===== src/rtl/lif_pkg.sv =====
// Shared types and helpers for the time-multiplexed LIF neuron array.
// Refractory storage is enabled by defining LIF_REFRACTORY_EN.
package lif_pkg;

    localparam int RC_W = 4;

    function automatic int idx_w(input int n);
        return (n < 2) ? 1 : $clog2(n);
    endfunction

    // Unsigned add of two operands, clamped to the largest w-bit value.
    function automatic logic [63:0] sat_add(input logic [63:0] a, input logic [63:0] b,
                                            input int w);
        logic [64:0] sum;
        logic [64:0] max_v;
        sum   = {1'b0, a} + {1'b0, b};
        max_v = (65'd1 << w) - 65'd1;
        return (sum > max_v) ? max_v[63:0] : sum[63:0];
    endfunction

endpackage


===== src/rtl/lif_update.sv =====
// Combinational single-neuron leak/integrate/fire step.
// Refractory hold is compiled in only when LIF_REFRACTORY_EN is defined.
module lif_update
    import lif_pkg::*;
#(
    parameter int WIDTH         = 8,
    parameter int LEAK_SHIFT    = 1,
    parameter int REFRAC_CYCLES = 2
) (
    input  logic [WIDTH-1:0] v,
    input  logic [WIDTH-1:0] cur,
    input  logic [RC_W-1:0]  rc,
    input  logic [WIDTH-1:0] threshold,
    output logic [WIDTH-1:0] v_next,
    output logic [RC_W-1:0]  rc_next,
    output logic             spike
);

    logic [WIDTH-1:0] leaked;
    logic [WIDTH-1:0] sum_sat;

    assign leaked  = v >> LEAK_SHIFT;
    assign sum_sat = WIDTH'(sat_add(64'(cur), 64'(leaked), WIDTH));

    always_comb begin
        v_next  = sum_sat;
        rc_next = '0;
        spike   = 1'b0;
`ifdef LIF_REFRACTORY_EN
        if (rc != '0) begin
            v_next  = '0;
            rc_next = rc - RC_W'(1);
        end else if (sum_sat >= threshold) begin
            v_next  = '0;
            rc_next = RC_W'(REFRAC_CYCLES);
            spike   = 1'b1;
        end
`else
        if (sum_sat >= threshold) begin
            v_next = '0;
            spike  = 1'b1;
        end
`endif
    end

`ifndef LIF_REFRACTORY_EN
    logic unused_rc;
    assign unused_rc = ^{rc, RC_W'(REFRAC_CYCLES)};
`endif

endmodule


===== src/rtl/lif_mux_array.sv =====
// Array of LIF neurons sharing one lif_update datapath via a round-robin scheduler.
// Define LIF_REFRACTORY_EN to add the per-neuron refractory counters.
module lif_mux_array
    import lif_pkg::*;
#(
    parameter int N_NEURONS     = 4,
    parameter int WIDTH         = 8,
    parameter int LEAK_SHIFT    = 1,
    parameter int REFRAC_CYCLES = 2
) (
    input  logic                          clk,
    input  logic                          rst,
    input  logic                          en,
    input  logic                          cur_we,
    input  logic [idx_w(N_NEURONS)-1:0]   cur_addr,
    input  logic [WIDTH-1:0]              cur_data,
    input  logic [WIDTH-1:0]              threshold,
    output logic                          spike_valid,
    output logic [idx_w(N_NEURONS)-1:0]   spike_idx,
    output logic                          frame_done,
    output logic [WIDTH-1:0]              state_out
);

    localparam int IDX_W = idx_w(N_NEURONS);
    localparam logic [IDX_W-1:0] LAST_IDX = IDX_W'(N_NEURONS - 1);

    logic [IDX_W-1:0] idx_q, idx_d;
    logic [WIDTH-1:0] v_q   [N_NEURONS];
    logic [WIDTH-1:0] v_d   [N_NEURONS];
    logic [WIDTH-1:0] cur_q [N_NEURONS];
    logic [WIDTH-1:0] cur_d [N_NEURONS];

    logic             spike_valid_q, spike_valid_d;
    logic [IDX_W-1:0] spike_idx_q, spike_idx_d;
    logic             frame_done_q, frame_done_d;
    logic [WIDTH-1:0] state_out_q, state_out_d;

    logic [WIDTH-1:0] v_nxt;
    logic [RC_W-1:0]  rc_cur, rc_nxt;
    logic             spike;

    lif_update #(
        .WIDTH        (WIDTH),
        .LEAK_SHIFT   (LEAK_SHIFT),
        .REFRAC_CYCLES(REFRAC_CYCLES)
    ) u_update (
        .v        (v_q[idx_q]),
        .cur      (cur_q[idx_q]),
        .rc       (rc_cur),
        .threshold(threshold),
        .v_next   (v_nxt),
        .rc_next  (rc_nxt),
        .spike    (spike)
    );

`ifdef LIF_REFRACTORY_EN
    logic [RC_W-1:0] rc_q [N_NEURONS];
    logic [RC_W-1:0] rc_d [N_NEURONS];

    assign rc_cur = rc_q[idx_q];

    always_comb begin
        rc_d = rc_q;
        if (en) begin
            rc_d[idx_q] = rc_nxt;
        end
    end

    always_ff @(posedge clk) begin
        if (rst) begin
            for (int i = 0; i < N_NEURONS; i++) rc_q[i] <= '0;
        end else begin
            rc_q <= rc_d;
        end
    end
`else
    logic unused_rc_nxt;
    assign rc_cur        = '0;
    assign unused_rc_nxt = ^rc_nxt;
`endif

    // Current writes are independent of en; the update reads the pre-write value.
    always_comb begin
        idx_d         = idx_q;
        v_d           = v_q;
        cur_d         = cur_q;
        spike_valid_d = 1'b0;
        frame_done_d  = 1'b0;
        spike_idx_d   = spike_idx_q;
        state_out_d   = state_out_q;
        if (cur_we && (int'(cur_addr) < N_NEURONS)) begin
            cur_d[cur_addr] = cur_data;
        end
        if (en) begin
            v_d[idx_q]    = v_nxt;
            idx_d         = (idx_q == LAST_IDX) ? '0 : idx_q + IDX_W'(1);
            spike_valid_d = spike;
            spike_idx_d   = idx_q;
            frame_done_d  = (idx_q == LAST_IDX);
            state_out_d   = v_nxt;
        end
    end

    always_ff @(posedge clk) begin
        if (rst) begin
            idx_q         <= '0;
            spike_valid_q <= 1'b0;
            spike_idx_q   <= '0;
            frame_done_q  <= 1'b0;
            state_out_q   <= '0;
            for (int i = 0; i < N_NEURONS; i++) begin
                v_q[i]   <= '0;
                cur_q[i] <= '0;
            end
        end else begin
            idx_q         <= idx_d;
            v_q           <= v_d;
            cur_q         <= cur_d;
            spike_valid_q <= spike_valid_d;
            spike_idx_q   <= spike_idx_d;
            frame_done_q  <= frame_done_d;
            state_out_q   <= state_out_d;
        end
    end

    assign spike_valid = spike_valid_q;
    assign spike_idx   = spike_idx_q;
    assign frame_done  = frame_done_q;
    assign state_out   = state_out_q;

endmodule


===== config.mk =====
export PLATFORM = asap7
export DESIGN_NAME = lif_mux_array
export DESIGN_NICKNAME = d
export VERILOG_FILES = /design/src/rtl/lif_pkg.sv /design/src/rtl/lif_update.sv /design/src/rtl/lif_mux_array.sv
export SDC_FILE = /design/constraint.sdc
export NUM_CORES = 1
export LEC_CHECK = 0
export ABC_AREA = 1
export BUFFER_PORTS_ARGS = -buffer_cell BUFx2_ASAP7_75t_R
export CAP_MARGIN = 30
export CORE_UTILIZATION = 55
export CORNER = BC
export DETAILED_ROUTE_END_ITERATION = 8
export GPL_TIMING_DRIVEN = 0
export PLACE_DENSITY = 0.75
export RECOVER_POWER = 50
export SLEW_MARGIN = 10
export SYNTH_ARGS = -nofsm -noshare
export SYNTH_HDL_FRONTEND = slang
export SYNTH_SLANG_ARGS = --single-unit

===== constraint.sdc =====
# times in ps, capacitances in fF
create_clock -name clk -period 585 [get_ports clk]
set_input_delay 58.5 -clock clk [delete_from_list [all_inputs] [get_ports clk]]
set_output_delay 58.5 -clock clk [all_outputs]
set_load 2 [all_outputs]

After elaboration in Yosys (flattened, before gate mapping)
Index checks and enable logic that the tools add are counted.
- logic and storage cells: 44
- bits in registers: 78
- output and inout port bits: 12
- bitwise gates (word level): 3
- equality and inequality tests: 1
- muxes and demuxes: 16
- reductions and logical operators: 3
- add/sub/neg operators: 2
- order comparisons: 6
- operator list (kind ; count):
    32-bit bitwise mux ; 2
    8-bit 2-to-1 mux ; 8
    8-bit binary-select mux with 2-bit select ; 2
    8-bit demux with 2-bit select ; 2
    8-bit by 7-bit adder with 9-bit output ; 1
    9-bit by 8-bit > comparator with 1-bit output, second input constant ; 1
    8-bit greater-or-equal comparator ; 1
    3-bit greater-or-equal comparator, second input constant ; 2
    3-bit by 1-bit less-than comparator with 1-bit output, second input constant ; 2
    2-bit inverter with 3-bit output ; 2
    2-bit by 1-bit adder with 2-bit output, second input constant ; 1
    2-bit equality test, second input constant ; 1
    1-bit logical AND ; 2
    2-bit 2-to-1 mux ; 1
    2-bit OR reduction ; 1
    1-bit 2-to-1 mux ; 1
    1-bit inverter ; 1

Depth between registers and ports, before layout
Gate-level depths: netlist of the first run.
- depth in word-level cells: 10
- gate-level depth with buffers: 20

Hierarchy
From an unflattened synthesis of the first run, not the netlist that was laid out.
- cell total of the unflattened synthesis: 676
- area total of the unflattened synthesis: 82.421 um^2
- modules (own cells, without submodules) (module ; times used ; area each (um^2) ; cells each):
    lif_mux_array ; 1 ; 66.806 ; 528
    lif_update ; 1 ; 15.615 ; 148

Worst setup path before layout of the first run
No wires, ideal clock.
- path type: register to register
- start point: register idx_q[0]
- end point: register v_q[10] (netlist bit)
- data required time: 572.7 ps
- stages on the path, launching flop included: 20
- path slack: 223.0 ps
- period minus slack after synthesis: 362.0 ps
- data arrival time: 349.6 ps
- path buffers: 2
- cells stage by stage: DFFHQNx1 > INVx1 > BUFx3 > BUFx6f > NOR2x1 > OAI21x1 > NAND2x1 > INVx1 > FAx1 > INVx1 > AOI21x1 > OAI21x1 > OAI21x1 > XOR2x2 > AOI21x1 > INVx1 > AOI21x1 > AOI21x1 > NAND3x1 > AOI21x1
- word-level cells in the longest chain between the ends: 10
- elaborated cells on any way between the ends: 18
- classes of those cells: add/sub (1); order compare (4); mux (11); bitwise (1); reduce/logical (1)
- RTL lines (element ; RTL line ; text):
    start, declared ; lif_mux_array.sv:27 ; logic [IDX_W-1:0] idx_q, idx_d;
    start signal, assigned ; lif_mux_array.sv:116 ; idx_q <= idx_d;
    2-bit inverter with 3-bit output (not written as such) * ; lif_mux_array.sv:47, lif_mux_array.sv:48, lif_mux_array.sv:95 ;
    8-bit binary-select mux with 2-bit select (on tied branches) ; lif_mux_array.sv:48, lif_mux_array.sv:47 ;
    8-bit 2-to-1 mux (on tied branches) (2 in a row) ; lif_mux_array.sv:48, lif_mux_array.sv:47 ;
    8-bit by 7-bit adder with 9-bit output ; lif_pkg.sv:16 ; sum = {1'b0, a} + {1'b0, b};
    9-bit by 8-bit > comparator with 1-bit output ; lif_pkg.sv:18 ; return (sum > max_v) ? max_v[63:0] : sum[63:0];
    8-bit 2-to-1 mux ; lif_pkg.sv:18 ;
    8-bit greater-or-equal comparator ; lif_update.sv:39 ; if (sum_sat >= threshold) begin
    8-bit 2-to-1 mux ; lif_update.sv:39 ;
    32-bit bitwise mux * ; lif_mux_array.sv:95 ; v_d[idx_q] = v_nxt;
    end signal, assigned ; lif_mux_array.sv:117 ; v_q <= v_d;
    end, declared ; lif_mux_array.sv:28 ; logic [WIDTH-1:0] v_q [N_NEURONS];
Mark *: on every way between the ends. The rest lies on a longest branch, timed or not. The select of a mux whose other input is x is not followed.
A chain may end at the register's enable or synchronous reset.

Worst setup path after layout of the first run
- start point: register idx_q[0]
- end point: register v_q[18] (netlist bit)
The elaborated chain is that of the path after synthesis.

==> impl_results.md, run 1 <==
* Reg2reg end: v_q[18]$_SDFFE_PP0P_
* Avg Inst Size Synth at 0.116 µm²
* Async SR Flop Fraction at 0%
* Number of port buffers at 32
* WHS Endpoint: state_out[0]$_SDFFE_PP0P_
* Final Max Tran Viols at 0
* Final Cycle Share at 68.3%
* Worst Setup SP: idx_q[0]$_SDFFE_PP0P_
* Critical path arrival at 435 ps
* # setup viols final at 0
* Most common cell after layout, fill and taps aside: INVx1
* Crit-path leading delay family: compound AO/OA/AOI/OAI gates
* Synth unique cells at 22
* Layout Skew at 3.19 ps
* Reg2Reg Depth at 19
* First-pass GRT wire length at 2.08 mm
* WL final at 1.28 mm
* Std-Cell Rows at 41
* H-tree Lvls at 3
* Synthesis-to-layout area growth at 10.0%
* Core area at 123 µm²
* Clock Tree Buf Depth at 2
* Root Driver: BUFx4
* HP Start: en
* #FFs+latches synth at 74
* Pwr Density at 6750 nW/µm²
* Antenna Cells at 0
* Finished Core Util at 61.1%
* Routed WL per cell at 1.78 µm
* Max Cap Violations at 0
* Grt total ovfl at 0
* Total negative slack at 0 ps
* Outcome: completed
* Final Hold Fails at 0
* Crit-path max FO at 10
* Largest net degree at the start of global routing at 13
* Worst path buffer plus inverter count at 6
* Hold Worst Slack at 38.2 ps
* WS Path Type: reg2reg
* Rel. slew slack at 75.6%
* Share of layout cells above drive strength 1 at 22.2%
* CP dominant cell by count: AOI21x1
* Worst-path clk slew at 18 ps
* Post-route cell area at 75.2 µm²
* CTS Buf Count at 9
* Post-synth net total at 611
* Starting Density at 55.5%
* Die H at 13.2 µm
* Gpl congestion at 0.534
* Critical Path Start Type: flop
* Yosys warnings at 1
* Most frequent cells in the layout: INVx1, NOR2x1, NAND2x1, DFFHQNx1, BUFx2
* Post-DP Area at 73.1 µm²
* Post-route minimum period at 400 ps
* Levels on crit path at 19
* Leakage at 0.0461 µW
* CTS Sinks at 74
* CTS tree: built
* Cell count after synthesis at 588
* Crit-path slowest cell: DFFHQNx1
* Hold Path Class: in2reg
* Die area at 173 µm²
* Maximum vdd drop at 2730 µV
* RSZ-0062 raised after global routing: no
* Flop2flop setup slack at 185 ps
* Worst hold path depth at 3
* Reg-to-reg startpoint: idx_q[0]$_SDFFE_PP0P_
* Vias in the first global route at 4551
* DRT iter0 DRCs at 95
* Synth Cell Area at 68.4 µm²
* Vias per cell at 6.64
* Critical Path End Type: flop
* CP max stage delay at 47 ps
* Via count at 4769
* DP HPWL at 1.01 mm
* Post-synthesis sequential area ratio at 31.6%
* CTS resizes at 0
* Worst skew pair latency at 48 ps
* Residual DRC count at 0
* Nets at 654
* Critical path, cell by cell: INVx1 -> BUFx3 -> BUFx6f -> NOR2x1 -> OAI21x1 -> NAND2x1 -> INVx1 -> FAx1 -> INVx1 -> AOI21x1 -> OAI21x1 -> OAI21x1 -> XOR2x2 -> AOI21x1 -> INVx1 -> AOI21x1 -> AOI21x1 -> NAND3x1 -> AOI21x1
* Gr usage total at 9.27%
* WP data required at 620 ps
* Io pins at 34
* Post-CTS setup buffer count at 0
* FMAX at 2500 MHz
* Antenna viol nets, final at 0
* CTS Hold Bufs at 0
* DIE WIDTH at 13.2 µm
* Synth Flop Type: DFFHQNx1
* TritonRoute pass-1 iters at 3
* Tightest Pin Transition at 78.1 ps
==> sequential cells by signal, summed over array words and instances (netlist names) <==
register,cells
spike_idx,2
v_q,28
cur_q,32
idx_q,2
spike_valid,1
state_out,8
frame_done,1
==> worst register-to-register path: stages, from the launching register on <==
cell and delay [ps]:
DFFHQNx1 47, INVx1 11, BUFx3 25, BUFx6f 22, NOR2x1 13, OAI21x1 9, NAND2x1 19, INVx1 15
FAx1 34, INVx1 14, AOI21x1 13, OAI21x1 12, OAI21x1 15, XOR2x2 30, AOI21x1 11, INVx1 10
AOI21x1 8, AOI21x1 36, NAND3x1 28, AOI21x1 16
==> Yosys cell counts (2+ instances only) <==
library cell,number,area share (%)
INVx1,93,5.9
BUFx6f,2,0.43
AND2x2,6,0.77
AOI21x1,56,9.6
XOR2x2,11,2.6
AND3x1,9,1.2
AO21x1,38,4.9
NOR2x1,84,11
BUFx3,2,0.26
NAND2x1,84,11
XNOR2x2,5,1.2
OA21x2,4,0.60
NAND3x1,12,2.8
OAI21x1,44,7.5
OA211x2,33,5.6
DFFHQNx1,74,32
BUFx2,26,2.8
==> area by class of cell <==
| cell class | instances | area, µm² |
|---|---|---|
| plain buffers | 31 | 2.43 |
| clock buffers | 14 | 2.01 |
| clock inverters | 2 | 0.146 |
| fillers | 709 | 47.9 |
| inverters | 94 | 4.14 |
| multi-input cells | 389 | 40.2 |
| flip-flops and latches | 74 | 21.6 |
| well taps | 82 | 2.39 |
| repair buffers | 32 | 2.33 |
==> power by group <==
part           switching [µW]  total (µW)  internal (µW)
combinational            84.6         135           50.7
clock                    69.8         160           90.3
sequential               7.29         212            205
==> layer usage <==
layer / vias to the layer above / GRT usage (%) / wire length (µm)
M3: 224 / 19.1 / 635
M4: 33 / 2.00 / 102
M5: 0 / 2.31 / 24
M6: 0 / 0 / 0
M2: 2557 / 21.5 / 513
M1: 1955 / - / -
M7: - / 0 / 0
==> per-stage QoR <==
step / std cells / worst slack (ps) / total power (µW)
floorplan: 588 / 223 / 335
global placement: 702 / 189 / 353
detailed placement: 702 / 185 / 355
CTS: 718 / 188 / 508
global route: 718 / 166 / 519
finish: 718 / 185 / 508
==> how the worst max path moves through the flow <==
stage	endpoint	slack (ps)
CTS	v_q[18]$_SDFFE_PP0P_	188
floorplan	v_q[10]$_SDFFE_PP0P_	223
global route	v_q[11]$_SDFFE_PP0P_	166
finish	v_q[18]$_SDFFE_PP0P_	185
global placement	v_q[18]$_SDFFE_PP0P_	189
detailed placement	v_q[18]$_SDFFE_PP0P_	185
==> cell families after synthesis <==
kind of cell / Yosys count / synth area share [%]
flops: 74 / 31.6
compound gates: 175 / 28.1
xor+xnor: 16 / 3.75
buf+inv: 125 / 9.68
fa+ha+maj: 1 / 0.299
simple gates: 197 / 26.6
No activity file was read; power rests on OpenSTA's default activity.
==> inputs of run 2 (changes only) <==
==> constraint.sdc (replaced) <==
# times in ps, capacitances in fF
create_clock -name clk -period 420 [get_ports clk]
set_input_delay 42 -clock clk [delete_from_list [all_inputs] [get_ports clk]]
set_output_delay 42 -clock clk [all_outputs]
set_load 2 [all_outputs]
==> run 2 against run 1 <==
Compared with the run above:
- critical path depth unchanged
- largest cell class unchanged
- critical endpoint unchanged
- setup slack lost 160 ps
- die area stayed put
- combinational power rose by 40%
- clock power is 39% higher
- count of clock-buffer cells in the layout is the same
- via count unchanged
- sequential cell count unchanged
- sequential share of layout area is essentially flat
- design area barely moved
==> impl_results.md, run 2 (synthesis gave the netlist of run 1 again) <==
* Outcome: completed
* Post-CTS setup buffer count at 0
* Maximum vdd drop at 3800 µV
* Critical Path Start Type: flop
* Max Cap Violations at 0
* FMAX at 2510 MHz
* WL final at 1.28 mm
* Via count at 4769
* CTS tree: built
* Starting Density at 55.5%
* Crit-path max FO at 10
* Reg2Reg Depth at 19
* Tightest Pin Transition at 78.2 ps
* Final Max Tran Viols at 0
* Gr usage total at 9.27%
* Largest net degree at the start of global routing at 13
* Nets at 654
* Die H at 13.2 µm
* Critical path, cell by cell: INVx1 -> BUFx3 -> BUFx6f -> NOR2x1 -> OAI21x1 -> NAND2x1 -> INVx1 -> FAx1 -> INVx1 -> AOI21x1 -> OAI21x1 -> OAI21x1 -> XOR2x2 -> AOI21x1 -> INVx1 -> AOI21x1 -> AOI21x1 -> NAND3x1 -> AOI21x1
* DIE WIDTH at 13.2 µm
* First-pass GRT wire length at 2.08 mm
* Worst-path clk slew at 18 ps
* Largest register by flop count: cur_q
* CTS resizes at 0
* CP dominant cell by count: AOI21x1
* Worst path buffer plus inverter count at 6
* Flop2flop setup slack at 22 ps
* Crit-path leading delay family: compound AO/OA/AOI/OAI gates
* Io pins at 34
* CTS Hold Bufs at 0
* WP data required at 456 ps
* Final Cycle Share at 94.9%
* Gpl congestion at 0.534
* TritonRoute pass-1 iters at 3
* Critical Path End Type: flop
* Hold Path Class: in2reg
* H-tree Lvls at 3
* Crit-path slowest cell: DFFHQNx1
* Clock Tree Buf Depth at 2
* Share of layout cells above drive strength 1 at 22.2%
* HP Start: en
* Root Driver: BUFx4
* # setup viols final at 0
* Most frequent cells in the layout: INVx1, NOR2x1, NAND2x1, DFFHQNx1, BUFx2
* CP max stage delay at 47 ps
* Number of port buffers at 32
* Antenna Cells at 0
* Layout Skew at 3.27 ps
* Reg-to-reg startpoint: idx_q[0]$_SDFFE_PP0P_
* Post-route minimum period at 398 ps
* # placed instances at 702
* Worst skew pair latency at 48 ps
* Antenna viol nets, final at 0
* Total negative slack at 0 ps
* DP HPWL at 1.01 mm
* Hold Worst Slack at 21.3 ps
* Core area at 123 µm²
* Std-Cell Rows at 41
* DRT iter0 DRCs at 95
* Die area at 173 µm²
* RSZ-0062 raised after global routing: no
* CTS Buf Count at 9
* Vias in the first global route at 4551
* Residual DRC count at 0
* WHS Endpoint: state_out[0]$_SDFFE_PP0P_
* Critical path arrival at 434 ps
* Worst hold path depth at 3
* Final Hold Fails at 0
* Routed WL per cell at 1.78 µm
* Leakage at 0.0461 µW
* CTS Sinks at 74
* Non-Filler Instances at 718
* Rel. slew slack at 75.6%
* WS Path Type: reg2reg
* Reg2reg end: v_q[18]$_SDFFE_PP0P_
* Number of flip-flops in the largest register at 32
* Synthesis-to-layout area growth at 10.1%
* Pwr Density at 9400 nW/µm²
* Vias per cell at 6.64
* Most common cell after layout, fill and taps aside: INVx1
* Grt total ovfl at 0
## run 2: cell types whose count changed in the layout (fill, tap and decap cells not counted)
cell,previous run,this run
BUFx2,60,59
BUFx4f,1,2
## run 2: layout make-up
cell class	count	area, µm²
fillers	709	47.9
multi-input cells	389	40.2
flip-flops and latches	74	21.6
inverters	94	4.14
plain buffers	31	2.48
well taps	82	2.39
repair buffers	32	2.33
clock buffers	14	2.01
clock inverters	2	0.146
## run 2: through the flow
step                      power, µW  cell area, µm²  utilization, %  worst slack [ps]
after detailed placement        494            73.1            59.4              20.1
after CTS                       708            75.3            61.1              22.9
after floorplan                 467            68.4               -              58.0
after global placement          492            73.1            59.4              24.5
final                           707            75.3            61.1              21.6
after global routing            723            75.3            61.1              2.02
## run 2: how the worst max path moves through the flow
stage / startpoint / to / cells after the start
global route: idx_q[0]$_SDFFE_PP0P_ / v_q[11]$_SDFFE_PP0P_ / 19
CTS: idx_q[0]$_SDFFE_PP0P_ / v_q[18]$_SDFFE_PP0P_ / 19
floorplan: idx_q[0]$_SDFFE_PP0P_ / v_q[10]$_SDFFE_PP0P_ / 19
global placement: idx_q[0]$_SDFFE_PP0P_ / v_q[18]$_SDFFE_PP0P_ / 19
detailed placement: idx_q[0]$_SDFFE_PP0P_ / v_q[18]$_SDFFE_PP0P_ / 19
finish: idx_q[0]$_SDFFE_PP0P_ / v_q[18]$_SDFFE_PP0P_ / 19
## run 2: routing by layer
layer,vias to the layer above,GRT usage [%],wire [µm]
M1,1955,-,-
M2,2561,21.5,513
M3,223,19.1,637
M4,30,2.00,102
M5,0,2.31,25
M6,0,0,0
M7,-,0,0
## run 2: report_power, final
group	internal, µW	leakage [µW]	switching, µW
registers	286	0.0121	10.2
logic	70.8	0.0322	118
clock network	126	0.00183	97.3
total	482	0.0461	225
## run 2: worst reg2reg max path: cells and delay by family (launching register included)
kind / cells / stage delay, ps
AO/OA/AOI/OAI: 8 / 119
buffers and inverters: 6 / 96
AND/OR/NAND/NOR: 3 / 59
flip-flops: 1 / 47
adder cells (fa/ha/maj): 1 / 34
XOR/XNOR: 1 / 30
==> inputs of run 3 (changes only) <==
--- a/config.mk
+++ b/config.mk
@@ -12,8 +12,9 @@
 export CORNER = BC
 export DETAILED_ROUTE_END_ITERATION = 8
 export GPL_TIMING_DRIVEN = 0
-export PLACE_DENSITY = 0.75
+export PLACE_DENSITY_LB_ADDON = 0.05
 export RECOVER_POWER = 50
+export SETUP_SLACK_MARGIN = 40.0
 export SLEW_MARGIN = 10
 export SYNTH_ARGS = -nofsm -noshare
 export SYNTH_HDL_FRONTEND = slang
==> run 3 against run 2 <==
Compared with the run above:
- sequential power barely moved
- hold slack worse by 1.4 ps
- combinational power rose by 7%
- utilization up 1.4 points
- sequential share of layout area decreased by 0.66 points
- count of clock-buffer cells in the layout fell by 3
- first-iteration DRC count decreased by 37%
- register-to-register slack improved by 30 ps
- setup slack gained 30 ps
- critical endpoint is now spike_valid$_SDFF_PP0_
- highest routed layer unchanged
==> impl_results.md, run 3 (synthesis gave the netlist of run 1 again) <==
* Share of layout cells above drive strength 1 at 24.5%
* Clock Tree Buf Depth at 2
* Gr usage total at 9.68%
* H-tree Lvls at 3
* Worst path buffer plus inverter count at 6
* Routed WL per cell at 1.82 µm
* Power, Total at 696 µW
* FMAX at 2720 MHz
* Final Max Tran Viols at 0
* Antenna Cells at 0
* Critical Path End Type: flop
* Worst skew pair latency at 48 ps
* Flop pwr share at 42.4%
* Hold Path Class: in2reg
* Largest net degree at the start of global routing at 14
* Finished Core Util at 62.6%
* Crit-path max FO at 10
* Sw frac at 34.3%
* RSZ-0062 raised after global routing: no
* Outcome: completed
* Die H at 13.2 µm
* # setup viols final at 0
* Gpl congestion at 0.541
* Multi-input combinational cell area at 41.2 µm²
* CTS Sinks at 74
* Critical path, cell by cell: BUFx2 -> INVx3 -> BUFx2 -> OAI21x1 -> NAND2x1 -> NAND2x1 -> FAx1 -> INVx1 -> AOI21x1 -> OAI21x1 -> OAI21x1 -> XOR2x2 -> AOI21x1 -> INVx1 -> AOI21x1 -> AOI21x1 -> BUFx6f -> NAND2x2 -> AND3x1
* Largest register by flop count: cur_q
* Most frequent cells in the layout: INVx1, NOR2x1, NAND2x1, DFFHQNx1, BUFx2
* WS Path Type: reg2reg
* Register Area at 21.6 µm²
* TritonRoute pass-1 iters at 4
* Total negative slack at 0 ps
* Final Cycle Share at 87.7%
* Number of flip-flops in the largest register at 32
* WL final at 1.33 mm
* DRT iter0 DRCs at 60
* Layout Skew at 3.40 ps
* Die area at 173 µm²
* P_sw at 239 µW
* Max Cap Violations at 0
* Io pins at 34
* Starting Density at 55.5%
* Leakage at 0.0483 µW
* Rel. slew slack at 74.8%
* CP max stage delay at 37 ps
* Internal power at 457 µW
* Vias per cell at 6.64
* Maximum vdd drop at 5230 µV
* Critical path arrival at 408 ps
* Worst-path clk slew at 19 ps
* CP dominant cell by count: AOI21x1
* Clk network pwr share at 28.5%
* DIE WIDTH at 13.2 µm
* DP HPWL at 1.01 mm
* Number of port buffers at 32
* Pwr Density at 9040 nW/µm²
* Tightest Pin Transition at 80.7 ps
* CTS Buf Count at 9
* Nets at 663
* Comb power frac at 29.1%
* Std-Cell Rows at 41
* Vias in the first global route at 4604
* WP data required at 459 ps
* Most common cell after layout, fill and taps aside: INVx1
* Crit-path slowest cell: BUFx2
* Antenna viol nets, final at 0
* Residual DRC count at 0
* FILL cells at 732
* Post-route minimum period at 368 ps
* Via count at 4827
* CTS tree: built
* Core area at 123 µm²
* Crit-path leading delay family: buffers and inverters
* Final Hold Fails at 0
* Critical Path Start Type: flop
* Root Driver: BUFx4
* First-pass GRT wire length at 2.16 mm
* Grt total ovfl at 0
* Synthesis-to-layout area growth at 12.6%
[run 3: timing repair]
item | CTS | global route
setup buffers | 4 | 5
setup endpoints to repair | 36 | 37
resized for setup | 7 | 5
pin swaps | 3 | 6
hold buffers | 0 | 0
[run 3: path summary, 6_finish.rpt]
| path | from | endpoint | slack (ps) | depth (start not counted) |
|---|---|---|---|---|
| worst min register to register | state_out[7]$_SDFFE_PP0P_ | state_out[7]$_SDFFE_PP0P_ | 45 | 2 |
| worst min-delay path | en | state_out[0]$_SDFFE_PP0P_ | 20 | 3 |
| worst max register to register | idx_q[1]$_SDFFE_PP0P_ | spike_valid$_SDFF_PP0_ | 52 | 19 |
| worst max-delay path | idx_q[1]$_SDFFE_PP0P_ | spike_valid$_SDFF_PP0_ | 52 | 19 |
[run 3: final cells by class]
cell class                 instances  share of cell area [%]
multi-input combinational        389                    53.4
sequential                        74                    28.0
inverter                          94                    5.38
timing repair buffer              41                    4.28
buffer                            31                    3.39
tap                               82                    3.10
clock buffer                      11                    1.86
clock inverter                     5                   0.549
[run 3: worst reg2reg max path: cells and delay by family, from the launching register on]
| kind | cells | stage delay [ps] |
|---|---|---|
| buffers and inverters | 6 | 117 |
| AOI/OAI and AO/OA | 7 | 87 |
| and+or+nand+nor | 4 | 72 |
| DFF | 1 | 35 |
| xor gates and xnor gates | 1 | 26 |
| adders and majority gates | 1 | 23 |
[run 3: power groups by stage]
| stage | clock network (µW) | logic [µW] | registers (µW) |
|---|---|---|---|
| 6_report | 198 | 202 | 295 |
| 5_1_grt | 206 | 212 | 296 |
| 4_1_cts | 199 | 199 | 296 |
| 3_5_place_dp | 0 | 188 | 306 |
| 3_3_place_gp | 0 | 187 | 305 |
| 2_1_floorplan | 0 | 163 | 304 |
[run 3: layer usage]
metal	vias up	track usage, %	share of wire (%)	wire length, µm
M1	1966	-	-	-
M2	2625	23.7	42	559
M3	204	19.1	49	646
M4	32	1.52	6.6	88
M5	0	2.73	2.3	31
M6	0	0	0	0
M7	-	0	0	0
[run 3: per-stage QoR]
stage / instance area [µm²] / worst slack (ps) / std cells / hold slack (ps)
final: 77.0 / 51.7 / 727 / 19.9
after global routing: 77.0 / 34.7 / 727 / 19.5
after CTS: 76.4 / 42.5 / 722 / 19.2
after detailed placement: 73.1 / 21.5 / 702 / 45.1
after global placement: 73.1 / 25.1 / 702 / 45.0
after floorplan: 68.4 / 58.0 / 588 / 44.1
